===== config.mk =====
export PLATFORM = ihp-sg13g2
export DESIGN_NAME = icsp_loader
export DESIGN_NICKNAME = d
export VERILOG_FILES = /design/src/rtl/icsp_loader_pkg.sv /design/src/rtl/icsp_sync_edge.sv /design/src/rtl/icsp_loader.sv
export SDC_FILE = /design/constraint.sdc
export NUM_CORES = 1
export LEC_CHECK = 0
export BUFFER_PORTS_ARGS = -buffer_cell sg13g2_buf_2
export CAP_MARGIN = 20
export CORE_ASPECT_RATIO = 0.5
export CORE_MARGIN = 24
export CORE_UTILIZATION = 50
export CTS_BUF_LIST = sg13g2_buf_16
export DETAILED_ROUTE_END_ITERATION = 16
export PLACE_DENSITY = 0.71
export SLEW_MARGIN = 0
export SYNTH_ARGS = -nofsm -noshare
export SYNTH_HDL_FRONTEND = slang
export SYNTH_HIERARCHICAL = 1
export SYNTH_SLANG_ARGS = --single-unit

===== constraint.sdc =====
create_clock -name clk -period 1.46 [get_ports clk]
set_clock_uncertainty 0.1 [all_clocks]
set_input_delay 0.219 -clock clk [delete_from_list [all_inputs] [get_ports clk]]
set_output_delay 0.219 -clock clk [all_outputs]
set_load 0.05 [all_outputs]

===== src/rtl/icsp_loader_pkg.sv =====
// Shared definitions for the serial in-circuit programming front-end:
// command codes, frame lengths and the loader FSM state encoding.
package icsp_loader_pkg;

  localparam logic [5:0] CMD_LOAD = 6'h02;
  localparam logic [5:0] CMD_READ = 6'h04;
  localparam logic [5:0] CMD_INC  = 6'h06;
  localparam logic [5:0] CMD_PROG = 6'h08;

  localparam int CMD_BITS  = 6;
  localparam int DATA_BITS = 16;

  typedef enum logic [2:0] {
    IDLE,
    CMD,
    DIN,
    DOUT,
    PWAIT
  } state_t;

endpackage


===== src/rtl/icsp_sync_edge.sv =====
// 2-FF synchroniser for an asynchronous pin. With EDGE set, q is a one-cycle
// rising-edge pulse of the synchronised value; otherwise q is the synchronised level.
module icsp_sync_edge #(
  parameter bit EDGE = 1'b1
) (
  input  logic clk,
  input  logic rst_n,
  input  logic din,
  output logic q
);

  logic s1, s2;

  always_ff @(posedge clk or negedge rst_n) begin
    if (!rst_n) begin
      s1 <= 1'b0;
      s2 <= 1'b0;
    end else begin
      s1 <= din;
      s2 <= s1;
    end
  end

  if (EDGE) begin : gEdge
    logic s3;
    always_ff @(posedge clk or negedge rst_n) begin
      if (!rst_n) s3 <= 1'b0;
      else        s3 <= s2;
    end
    assign q = s2 & ~s3;
  end else begin : gLevel
    assign q = s2;
  end

endmodule


===== src/rtl/icsp_loader.sv =====
// Serial in-circuit programming loader: decodes host commands on sclk/sdata,
// writes/reads program memory and holds the core in reset while programming.
module icsp_loader
  import icsp_loader_pkg::*;
#(
  parameter int INST_W      = 12,
  parameter int ADDR_W      = 9,
  parameter int PROG_CYCLES = 64
) (
  input  logic              clk,
  input  logic              rst_n,
  input  logic              prog_en,
  input  logic              sclk,
  input  logic              sdata,
  output logic              sdo,
  output logic              sdo_oe,
  output logic [ADDR_W-1:0] memAddr,
  output logic [INST_W-1:0] memWrData,
  output logic              memWrEn,
  input  logic [INST_W-1:0] memRdData,
  output logic              busy,
  output logic              core_rst_n
);

  localparam int CNT_W = (PROG_CYCLES > 1) ? $clog2(PROG_CYCLES) : 1;

  logic progSync, progPrev, progRise, progFall;
  logic sclkRise, sdataSync;

  state_t              state;
  logic [4:0]          bitCnt;
  logic                cmdPend;
  logic [CMD_BITS-1:0] cmdShift;
  logic [INST_W-1:0]   dataShift, dataNext, outShift;
  logic                dataInRange;
  logic [CNT_W-1:0]    progCnt;

  icsp_sync_edge #(.EDGE(1'b0)) uProgSync (
    .clk(clk), .rst_n(rst_n), .din(prog_en), .q(progSync)
  );
  icsp_sync_edge #(.EDGE(1'b1)) uSclkEdge (
    .clk(clk), .rst_n(rst_n), .din(sclk), .q(sclkRise)
  );
  icsp_sync_edge #(.EDGE(1'b0)) uSdataSync (
    .clk(clk), .rst_n(rst_n), .din(sdata), .q(sdataSync)
  );

  always_ff @(posedge clk or negedge rst_n) begin
    if (!rst_n) progPrev <= 1'b0;
    else        progPrev <= progSync;
  end

  assign progRise = progSync & ~progPrev;
  assign progFall = ~progSync & progPrev;

  // Data frame bit 0 is the start bit; bits 1..INST_W carry the word LSB first.
  assign dataInRange = (bitCnt != '0) && (bitCnt <= 5'(INST_W));
  assign dataNext    = dataInRange ? {sdataSync, dataShift[INST_W-1:1]} : dataShift;

  always_ff @(posedge clk or negedge rst_n) begin
    if (!rst_n) begin
      state      <= IDLE;
      bitCnt     <= '0;
      cmdPend    <= 1'b0;
      cmdShift   <= '0;
      dataShift  <= '0;
      outShift   <= '0;
      progCnt    <= '0;
      sdo        <= 1'b0;
      sdo_oe     <= 1'b0;
      memAddr    <= '0;
      memWrData  <= '0;
      memWrEn    <= 1'b0;
      busy       <= 1'b0;
      core_rst_n <= 1'b0;
    end else begin
      memWrEn <= 1'b0;
      if (progFall && state != IDLE) begin
        state   <= IDLE;
        bitCnt  <= '0;
        cmdPend <= 1'b0;
        progCnt <= '0;
        sdo     <= 1'b0;
        sdo_oe  <= 1'b0;
        busy    <= 1'b0;
      end else begin
        case (state)
          IDLE: begin
            if (progRise) begin
              state      <= CMD;
              memAddr    <= '0;
              bitCnt     <= '0;
              cmdPend    <= 1'b0;
              core_rst_n <= 1'b0;
            end else begin
              core_rst_n <= 1'b1;
            end
          end
          CMD: begin
            // Dispatch is one cycle after the last command bit so the write
            // strobe never lands on a sampling edge.
            if (cmdPend) begin
              cmdPend <= 1'b0;
              case (cmdShift)
                CMD_LOAD: state <= DIN;
                CMD_READ: begin
                  outShift <= memRdData;
                  sdo      <= 1'b0;
                  sdo_oe   <= 1'b1;
                  state    <= DOUT;
                end
                CMD_INC:  memAddr <= memAddr + ADDR_W'(1);
                CMD_PROG: begin
                  memWrEn <= 1'b1;
                  busy    <= 1'b1;
                  progCnt <= '0;
                  state   <= PWAIT;
                end
                default: ;
              endcase
            end else if (sclkRise) begin
              cmdShift <= {sdataSync, cmdShift[CMD_BITS-1:1]};
              if (bitCnt == 5'(CMD_BITS - 1)) begin
                bitCnt  <= '0;
                cmdPend <= 1'b1;
              end else begin
                bitCnt <= bitCnt + 5'd1;
              end
            end
          end
          DIN: begin
            if (sclkRise) begin
              dataShift <= dataNext;
              if (bitCnt == 5'(DATA_BITS - 1)) begin
                memWrData <= dataNext;
                bitCnt    <= '0;
                state     <= CMD;
              end else begin
                bitCnt <= bitCnt + 5'd1;
              end
            end
          end
          DOUT: begin
            if (sclkRise) begin
              if (bitCnt == 5'(DATA_BITS - 1)) begin
                sdo    <= 1'b0;
                sdo_oe <= 1'b0;
                bitCnt <= '0;
                state  <= CMD;
              end else begin
                sdo      <= outShift[0];
                outShift <= outShift >> 1;
                bitCnt   <= bitCnt + 5'd1;
              end
            end
          end
          PWAIT: begin
            if (progCnt == CNT_W'(PROG_CYCLES - 1)) begin
              busy    <= 1'b0;
              progCnt <= '0;
              state   <= CMD;
            end else begin
              progCnt <= progCnt + CNT_W'(1);
            end
          end
          default: state <= IDLE;
        endcase
      end
    end
  end

endmodule


==> flow_summary.toml, run 1 <==
[sta]
timing.fmax_mhz = 721
slew_headroom = 0.863
whs_ps = 92.6
setup_viol = 0
slew_violations = 0
drv_fanout = 1
setup_slack_ps = 73.8
period_share = 0.949
finalCriticalPeriod_ps = 1390
setup_tns_ps = 0
hold_viol_final = 0
worst_pin_slew_ps = 343
rsz0062_at_grt = "false"

[setup_path]
crit_start = "state[1]"
crit_slowest_cell = "dfrbpq_1"
crit_fanout = 8
worstPathRequired_ps = 1450
crit_path_start_kind = "flip-flop"
reg2reg_to = "outShift[9]"
critPathCaptureType = "flip-flop"
reg2reg_slack_ps = 70
crit_path_end = "outShift[9]"
crit_top_cell = "buf_1"
critPathArrivalTime_ps = 1380
r2r_start = "state[1]"
crit_type = "flip-flop to flip-flop"
cp_slowest_stage_delay_ps = 260
r2r_cells = 6
path_cells = "buf_1 -> nand3b_1 -> buf_1 -> buf_1 -> mux2_1 -> mux2_1"

[placed_design]
dpl.hpwl_mm = 8.98
preCtsSetupSlack_ps = 54.3
place.gp.congestion = 0.504
portBuffers = 42

[route]
avgViaCountPerCell = 6.37
wl_metal4_um = 187
drc = 0
dr.pass1.iters = 4
first_iter_violations = 144
vias = 2829
routedWlPerCell_um = 26.6
wl_metal3_mm = 5.32
antenna_left = 0
routed_wl_mm = 11.8
wl_metal2_mm = 6.28

[min_path]
hp-class = "flip-flop to flip-flop"
worstHoldStart = "uSdataSync/s1"

[clocking]
cts_buffers = 17
cts_root_buf = "buf_16"
h-tree-depth = 4
clk_pin_slew_ps = 20
clk_latency_ps = 210
clock_path_buffers = 2
cts_tree = "built"
clkSinkCount = 79

[synth]
yosysTopAreaCellShare = 0.543
yosysSeqAreaShare = 0.543
synthTopCellsByArea = "dfrbpq_1 (54%), mux2_1 (18%), o21ai_1 (3.7%), nor2_1 (2.3%), nand2_1 (2.0%)"
synth_cell_types = 32
synth_warnings = 6
synthFlopType = "dfrbpq_1"
ys_ff_latch = 79
synth_area_mm2 = 0.00713
synth_fp_nets = 365
syn_inst = 348
synth.avg_cell_area_um2 = 20.5
synth_area_leader_cell = "dfrbpq_1"

[grt]
grt_max_degree = 17
grt_pass1_vias = 3024
grt_first_pass_wirelength_mm = 19.2
grt_overflow_total = 0
track_usage = 0.0565
grt_antenna_before_repair = 0

[power_and_ir_drop]
p_leak_nw = 370
power_density_mw_per_mm2 = 856
ir_drop_mv = 8.18

[floorplan]
num_rows = 21
core_mm2 = 0.0134
start_util = 0.533
die_area_mm2 = 0.0287
die_x_um = 217
io_pins = 43
die_h_um = 132
tap_cells = 0

[cells_and_area]
fillers = 628
antennaDiodeCount = 0
synthToLayoutAreaGrowth_pct = 19.5
drive_gt1_frac = 0.189
final_common_cell = "dfrbpq_1"
layout_common_cells = "dfrbpq_1 (78), mux2_1 (69), buf_2 (47), buf_1 (39), o21ai_1 (29)"
final_net_count = 462

[run_status]
violations = "max-fanout violations"
status = "finished with violations"

[job]
drv_cap = 0
## repair_timing
| action | 4_1_cts | 5_1_grt |
|---|---|---|
| hold endpoints to repair | 3 | 0 |
| resized for setup | 0 | 3 |
| endpoints found under the setup margin | 0 | 19 |
| setup buffers | 0 | 5 |
| hold buffers | 3 | 0 |
## logic make-up after synthesis
group	count (synthesis)	synth area share
and+or+nand+nor	127	0.174
DFF	79	0.543
muxes	69	0.176
AOI/OAI and AO/OA	49	0.0661
buffers and inverters	21	0.0354
xor gates and xnor gates	3	0.00611
## cell type report
cell class / count / area (µm²) / area share
Clock buffer: 17 / 771 / 0.0904
Clock inverter: 1 / 5.44 / 0.000638
Inverter: 6 / 32.7 / 0.00383
Multi-Input combinational cell: 248 / 3020 / 0.354
Sequential cell: 79 / 3870 / 0.454
Timing Repair Buffer: 93 / 826 / 0.0968
## worst min-delay path by stage
stage / endpoint / depth (start not counted) / slack (ps)
floorplan: uProgSync/q / 0 / 80
global placement: uSdataSync/q / 0 / 80
detailed placement: uProgSync/q / 0 / 90
CTS: uSdataSync/q / 0 / 90
global route: uProgSync/q / 0 / 100
finish: uSdataSync/q / 0 / 90
## cell usage after synthesis, types with 5 or more instances
master,count
dfrbpq_1,79
nand3_1,12
or3_1,7
nand2b_1,12
nor3_2,5
nor2b_1,6
inv_1,6
mux2_1,69
buf_8,5
o21ai_1,29
nand2_1,20
nor3_1,5
nor4_1,7
a21oi_1,11
nand4_1,6
nor2_1,23
## flip-flops by register name (all words and copies together), names as in the netlist, 3 cells and up
name and flops:
dataShift 12, memWrData 12, state 3, cmdShift 6
bitCnt 5, outShift 12, progCnt 6, memAddr 9
## worst max-delay path, delay by kind of cell, from the launching register on
family | cells | cell delay [ps]
buf+inv | 3 | 500
mux | 2 | 280
flops | 1 | 260
simple gates | 1 | 130
## metal layers
metal,track usage,share of wire,vias to the layer above
Metal3,0.0930,0.45,52
Metal5,0,0,-
Metal1,-,-,1510
Metal4,0,0.016,0
Metal2,0.138,0.53,1267
## report_power, final
group / internal, W / switching (W) / total [W]
registers: 0.00332 / 0.000185 / 0.00350
logic: 0.000705 / 0.000754 / 0.00146
clock network: 0.00168 / 0.000661 / 0.00234
total: 0.00570 / 0.00160 / 0.00730
## per-stage QoR
step,std cells,cell area (µm²),power (W),util
6_report,444,8530,0.00730,0.637
5_1_grt,444,8530,0.00759,0.637
3_3_place_gp,418,7650,0.00490,0.572
2_1_floorplan,348,7130,0.00462,-
4_1_cts,439,8480,0.00732,0.634
3_5_place_dp,418,7650,0.00494,0.572
Power figures use the tool's default switching activity.
==> inputs of run 2 (changes only) <==
- CORE_UTILIZATION: 50 -> 58
- PLACE_DENSITY: 0.71 -> unset
- PLACE_DENSITY_LB_ADDON: unset -> 0.3
==> flow_summary.toml, run 2 (synthesized netlist as in run 1, its figures left out) <==
[clocking]
clock_path_buffers = 2
h-tree-depth = 4
cts_root_buf = "buf_16"
cts_tree = "built"
clkSinkCount = 79
cts_buffers = 17
clk_pin_slew_ps = 20
clk_latency_ps = 210

[grt]
grt_first_pass_wirelength_mm = 18.4
grt_overflow_total = 0
track_usage = 0.0617
grt_pass1_vias = 2918
grt_antenna_before_repair = 0
grt_max_degree = 17

[cells_and_area]
synthToLayoutAreaGrowth_pct = 19.0
drive_gt1_frac = 0.175
final_common_cell = "dfrbpq_1"
final_net_count = 459
final_cells = 441
layout_common_cells = "dfrbpq_1 (79), mux2_1 (69), buf_2 (45), buf_1 (40), o21ai_1 (29)"
top_regs = "dataShift x12, memWrData x12, outShift x12"
final_area_mm2 = 0.00848
antennaDiodeCount = 0

[route]
routedWlPerCell_um = 26.0
antenna_left = 0
drc = 0
vias = 2823
routed_wl_mm = 11.5
dr.pass1.iters = 4
avgViaCountPerCell = 6.40
first_iter_violations = 189

[setup_path]
critPathCaptureType = "flip-flop"
reg2reg_slack_ps = 90
crit_path_start_kind = "flip-flop"
crit_fanout = 8
r2r_cells = 6
worstPathRequired_ps = 1450
critPathArrivalTime_ps = 1350
crit_type = "flip-flop to flip-flop"

[min_path]
hold_depth = 0
hp-class = "flip-flop to flip-flop"

[floorplan]
tap_cells = 0
die_x_um = 205
num_rows = 20
die_area_mm2 = 0.0259
die_h_um = 126
io_pins = 43
start_util = 0.603
core_mm2 = 0.0118

[sta]
timing.fmax_mhz = 732
finalCriticalPeriod_ps = 1370
slew_violations = 0
hold_viol_final = 0
setup_viol = 0
setup_slack_ps = 94.0
setup_tns_ps = 0
slew_headroom = 0.861
rsz0062_at_grt = "false"
worst_pin_slew_ps = 349
period_share = 0.936
drv_fanout = 1

[job]
drv_cap = 0

[power_and_ir_drop]
ir_drop_mv = 8.96
p_leak_nw = 277
power_density_mw_per_mm2 = 855

[placed_design]
placed_cell_area_mm2 = 0.00762
dp.cells = 414
place.gp.congestion = 0.520
preCtsSetupSlack_ps = 88.9
dpl.hpwl_mm = 8.67
portBuffers = 42

[run_status]
status = "finished with violations"
violations = "max-fanout violations"
run 2: layer usage:
metal / routed length [µm] / track usage / vias up
Metal2: 5990 / 0.147 / 1292
Metal3: 5300 / 0.104 / 35
Metal5: 0 / 0 / -
Metal1: - / - / 1496
Metal4: 178 / 0 / 0
run 2: worst paths after layout:
path | from | end
hold reg to reg | uSclkEdge/s1 | uSclkEdge/s2
max in group asynchronous | rst_n | cmdShift[2]
hold / removal | uSclkEdge/s1 | uSclkEdge/s2
min in group asynchronous | rst_n | memAddr[5]
setup / recovery | cmdShift[2] | memAddr[6]
setup reg to reg | cmdShift[2] | memAddr[6]
run 2: what timing repair did:
| action | CTS | global route |
|---|---|---|
| endpoints found under the setup margin | 0 | 13 |
| setup buffers | 0 | 6 |
| hold buffers | 3 | 0 |
| gates resized for setup | 0 | 0 |
| hold endpoints to repair | 3 | 0 |
run 2: critical path, cell delays in order (launching register included):
cell and delay, ps:
dfrbpq_1 220, nor2b_1 190, and4_1 240, a21oi_2 100
buf_2 140, or3_1 170, a21oi_1 80
run 2: power by group:
group / total [W] / internal [W] / switching [W]
Sequential: 0.00349 / 0.00331 / 0.000171
Clock: 0.00234 / 0.00168 / 0.000661
Combinational: 0.00143 / 0.000684 / 0.000743
Total: 0.00725 / 0.00568 / 0.00158
run 2: per-stage QoR:
stage | power, W | hold slack [ps] | util
floorplan | 0.00462 | 83.6 | -
global placement | 0.00486 | 85.4 | 0.644
detailed placement | 0.00490 | 86.5 | 0.644
CTS | 0.00726 | 94.2 | 0.713
global route | 0.00754 | 99.8 | 0.717
finish | 0.00725 | 92.4 | 0.717
run 2: layout make-up:
type | instances | area, µm²
Multi-Input combinational cell | 248 | 3010
Inverter | 6 | 32.7
Timing Repair Buffer | 90 | 795
Clock buffer | 17 | 771
Fill cell | 500 | 3350
Clock inverter | 1 | 5.44
Sequential cell | 79 | 3870
==> inputs of run 3 (changes only) <==
- ABC_AREA: unset -> 1
- CORE_UTILIZATION: 58 -> 30
==> flow_summary.toml, run 3 <==
[synth]
synth_area_leader_cell = "dfrbpq_1"
synth_area_mm2 = 0.00710
synthFlopType = "dfrbpq_1"
ys_ff_latch = 79
synth.avg_cell_area_um2 = 14.8
synth_common_cells = "nand2_1 (151), dfrbpq_1 (79), o21ai_1 (50)"
yosysSeqAreaShare = 0.545
synthTopCellsByArea = "dfrbpq_1 (54%), nand2_1 (15%), o21ai_1 (6.4%), nor2_1 (4.0%), inv_1 (3.4%)"
syn_inst = 481
synth_cell_types = 26
synth_warnings = 6
yosysMostFrequentCell = "nand2_1"
synth_fp_nets = 498
yosysTopAreaCellShare = 0.545

[clocking]
h-tree-depth = 4
cts_tree = "built"
clkSinkCount = 79
cts_buffers = 17
clk_latency_ps = 210
clk_pin_slew_ps = 20
cts_root_buf = "buf_16"
clock_path_buffers = 2

[setup_path]
critical-path-top-delay-family = "simple AND/OR/NAND/NOR gates"
crit_start = "state[0]"
crit_type = "flip-flop to flip-flop"
crit_slowest_cell = "dfrbpq_2"
crit_top_cell = "nand2_1"
crit_fanout = 8
path_cells = "nor2_2 -> nand2_1 -> nand2_1 -> buf_1 -> nand2_1 -> nand2b_2 -> buf_1 -> o21ai_1"
cp_slowest_stage_delay_ps = 240
r2r_start = "state[0]"
critPathCaptureType = "flip-flop"
worstPathRequired_ps = 1440
critPathArrivalTime_ps = 1320
path_buf_inv = 2
crit_path_start_kind = "flip-flop"

[run_status]
status = "finished with violations"
violations = "max-fanout violations"

[min_path]
worstHoldStart = "uProgSync/s1"
hp-class = "flip-flop to flip-flop"

[power_and_ir_drop]
power_density_mw_per_mm2 = 921
ir_drop_mv = 22.2
p_leak_nw = 942

[sta]
finalCriticalPeriod_ps = 1340
period_share = 0.919
hold_viol_final = 0
slew_headroom = 0.899
worst_pin_slew_ps = 253
slew_violations = 0
setup_viol = 0
setup_tns_ps = 0
timing.fmax_mhz = 746
drv_fanout = 1

[floorplan]
num_rows = 28
die_area_mm2 = 0.0416
tap_cells = 0
core_mm2 = 0.0230
start_util = 0.309
die_h_um = 157
io_pins = 43
die_x_um = 266

[route]
wl_metal2_mm = 7.25
vias = 3288
antenna_left = 0
drc = 0
avgViaCountPerCell = 5.60
dr.pass1.iters = 4
routed_wl_mm = 12.7
top_layer_used = "Metal4"
wl_metal3_mm = 5.22
wl_metal4_um = 231
first_iter_violations = 111
routedWlPerCell_um = 21.6

[cells_and_area]
top_regs = "dataShift x12, memWrData x12, outShift x12"
antennaDiodeCount = 0
layout_common_cells = "nand2_1 (151), dfrbpq_1 (78), o21ai_1 (50), buf_2 (48), buf_1 (48)"
drive_gt1_frac = 0.155
final_util = 0.375
final_net_count = 605
synthToLayoutAreaGrowth_pct = 21.4
final_common_cell = "nand2_1"

[placed_design]
place.gp.congestion = 0.438
portBuffers = 42
dpl.hpwl_mm = 9.73

[job]
drv_cap = 0

[grt]
grt_overflow_total = 0
track_usage = 0.0430
grt_max_degree = 17
grt_first_pass_wirelength_mm = 20.7
grt_antenna_before_repair = 0
grt_pass1_vias = 3346
[run 3: changes by cell type after synthesis, sizes merged, moves of 13 or more]
cell | previous run | this run
a21oi | 12 | 29
inv | 6 | 50
mux2 | 69 | 0
nand2 | 20 | 153
nand3 | 12 | 25
nor2 | 23 | 46
o21ai | 29 | 50
[run 3: final cells by class]
| type | count | area [µm²] |
|---|---|---|
| inverter | 50 | 287 |
| fill | 1492 | 14400 |
| clock buffer | 17 | 771 |
| clock inverter | 1 | 5.44 |
| sequential | 79 | 3870 |
| timing repair buffer | 102 | 876 |
| multi-input combinational | 338 | 2810 |
[run 3: what timing repair did]
| action | in CTS | in global routing |
|---|---|---|
| hold buffers | 3 | 0 |
| hold endpoints to repair | 3 | 0 |
| setup buffers | 0 | 8 |
| resized for setup | 0 | 3 |
| endpoints found under the setup margin | 0 | 27 |
[run 3: power breakdown]
group          switching, W  internal, W
Sequential         0.000212      0.00361
Combinational       0.00111     0.000637
Clock              0.000688      0.00168
Total               0.00201      0.00593
[run 3: kinds of logic after synthesis]
logic type,count (synthesis),synth area share
AND/OR/NAND/NOR,255,0.284
XOR/XNOR,3,0.00613
flip-flops,79,0.545
buffers and inverters,64,0.0598
AO/OA/AOI/OAI,80,0.105
[run 3: metrics by stage]
step                      instance area, µm²  cells  power, W  hold slack (ps)  setup slack, ps
after floorplan                         7100    481   0.00508             83.6              196
after detailed placement                7720    558   0.00557             85.5             8.31
after global routing                    8620    587   0.00837             92.5            -14.0
after global placement                  7720    558   0.00555             85.2             63.7
after CTS                               8550    579   0.00797             90.6             12.6
final                                   8620    587   0.00794             90.6              119
[run 3: path summary, 6_finish.rpt]
path	depth (start not counted)	slack [ps]	end
worst min register to register	0	90	uProgSync/q
max in group asynchronous	3	680	outShift[0]
min in group asynchronous	2	220	memWrData[10]
worst min-delay path	0	90	uProgSync/q
worst max register to register	8	120	outShift[0]
worst max-delay path	8	120	outShift[0]
[run 3: per-layer routing]
| metal | track usage | vias to the layer above |
|---|---|---|
| Metal5 | 0 | - |
| Metal2 | 0.111 | 1423 |
| Metal4 | 0 | 0 |
| Metal3 | 0.0657 | 51 |
| Metal1 | - | 1814 |
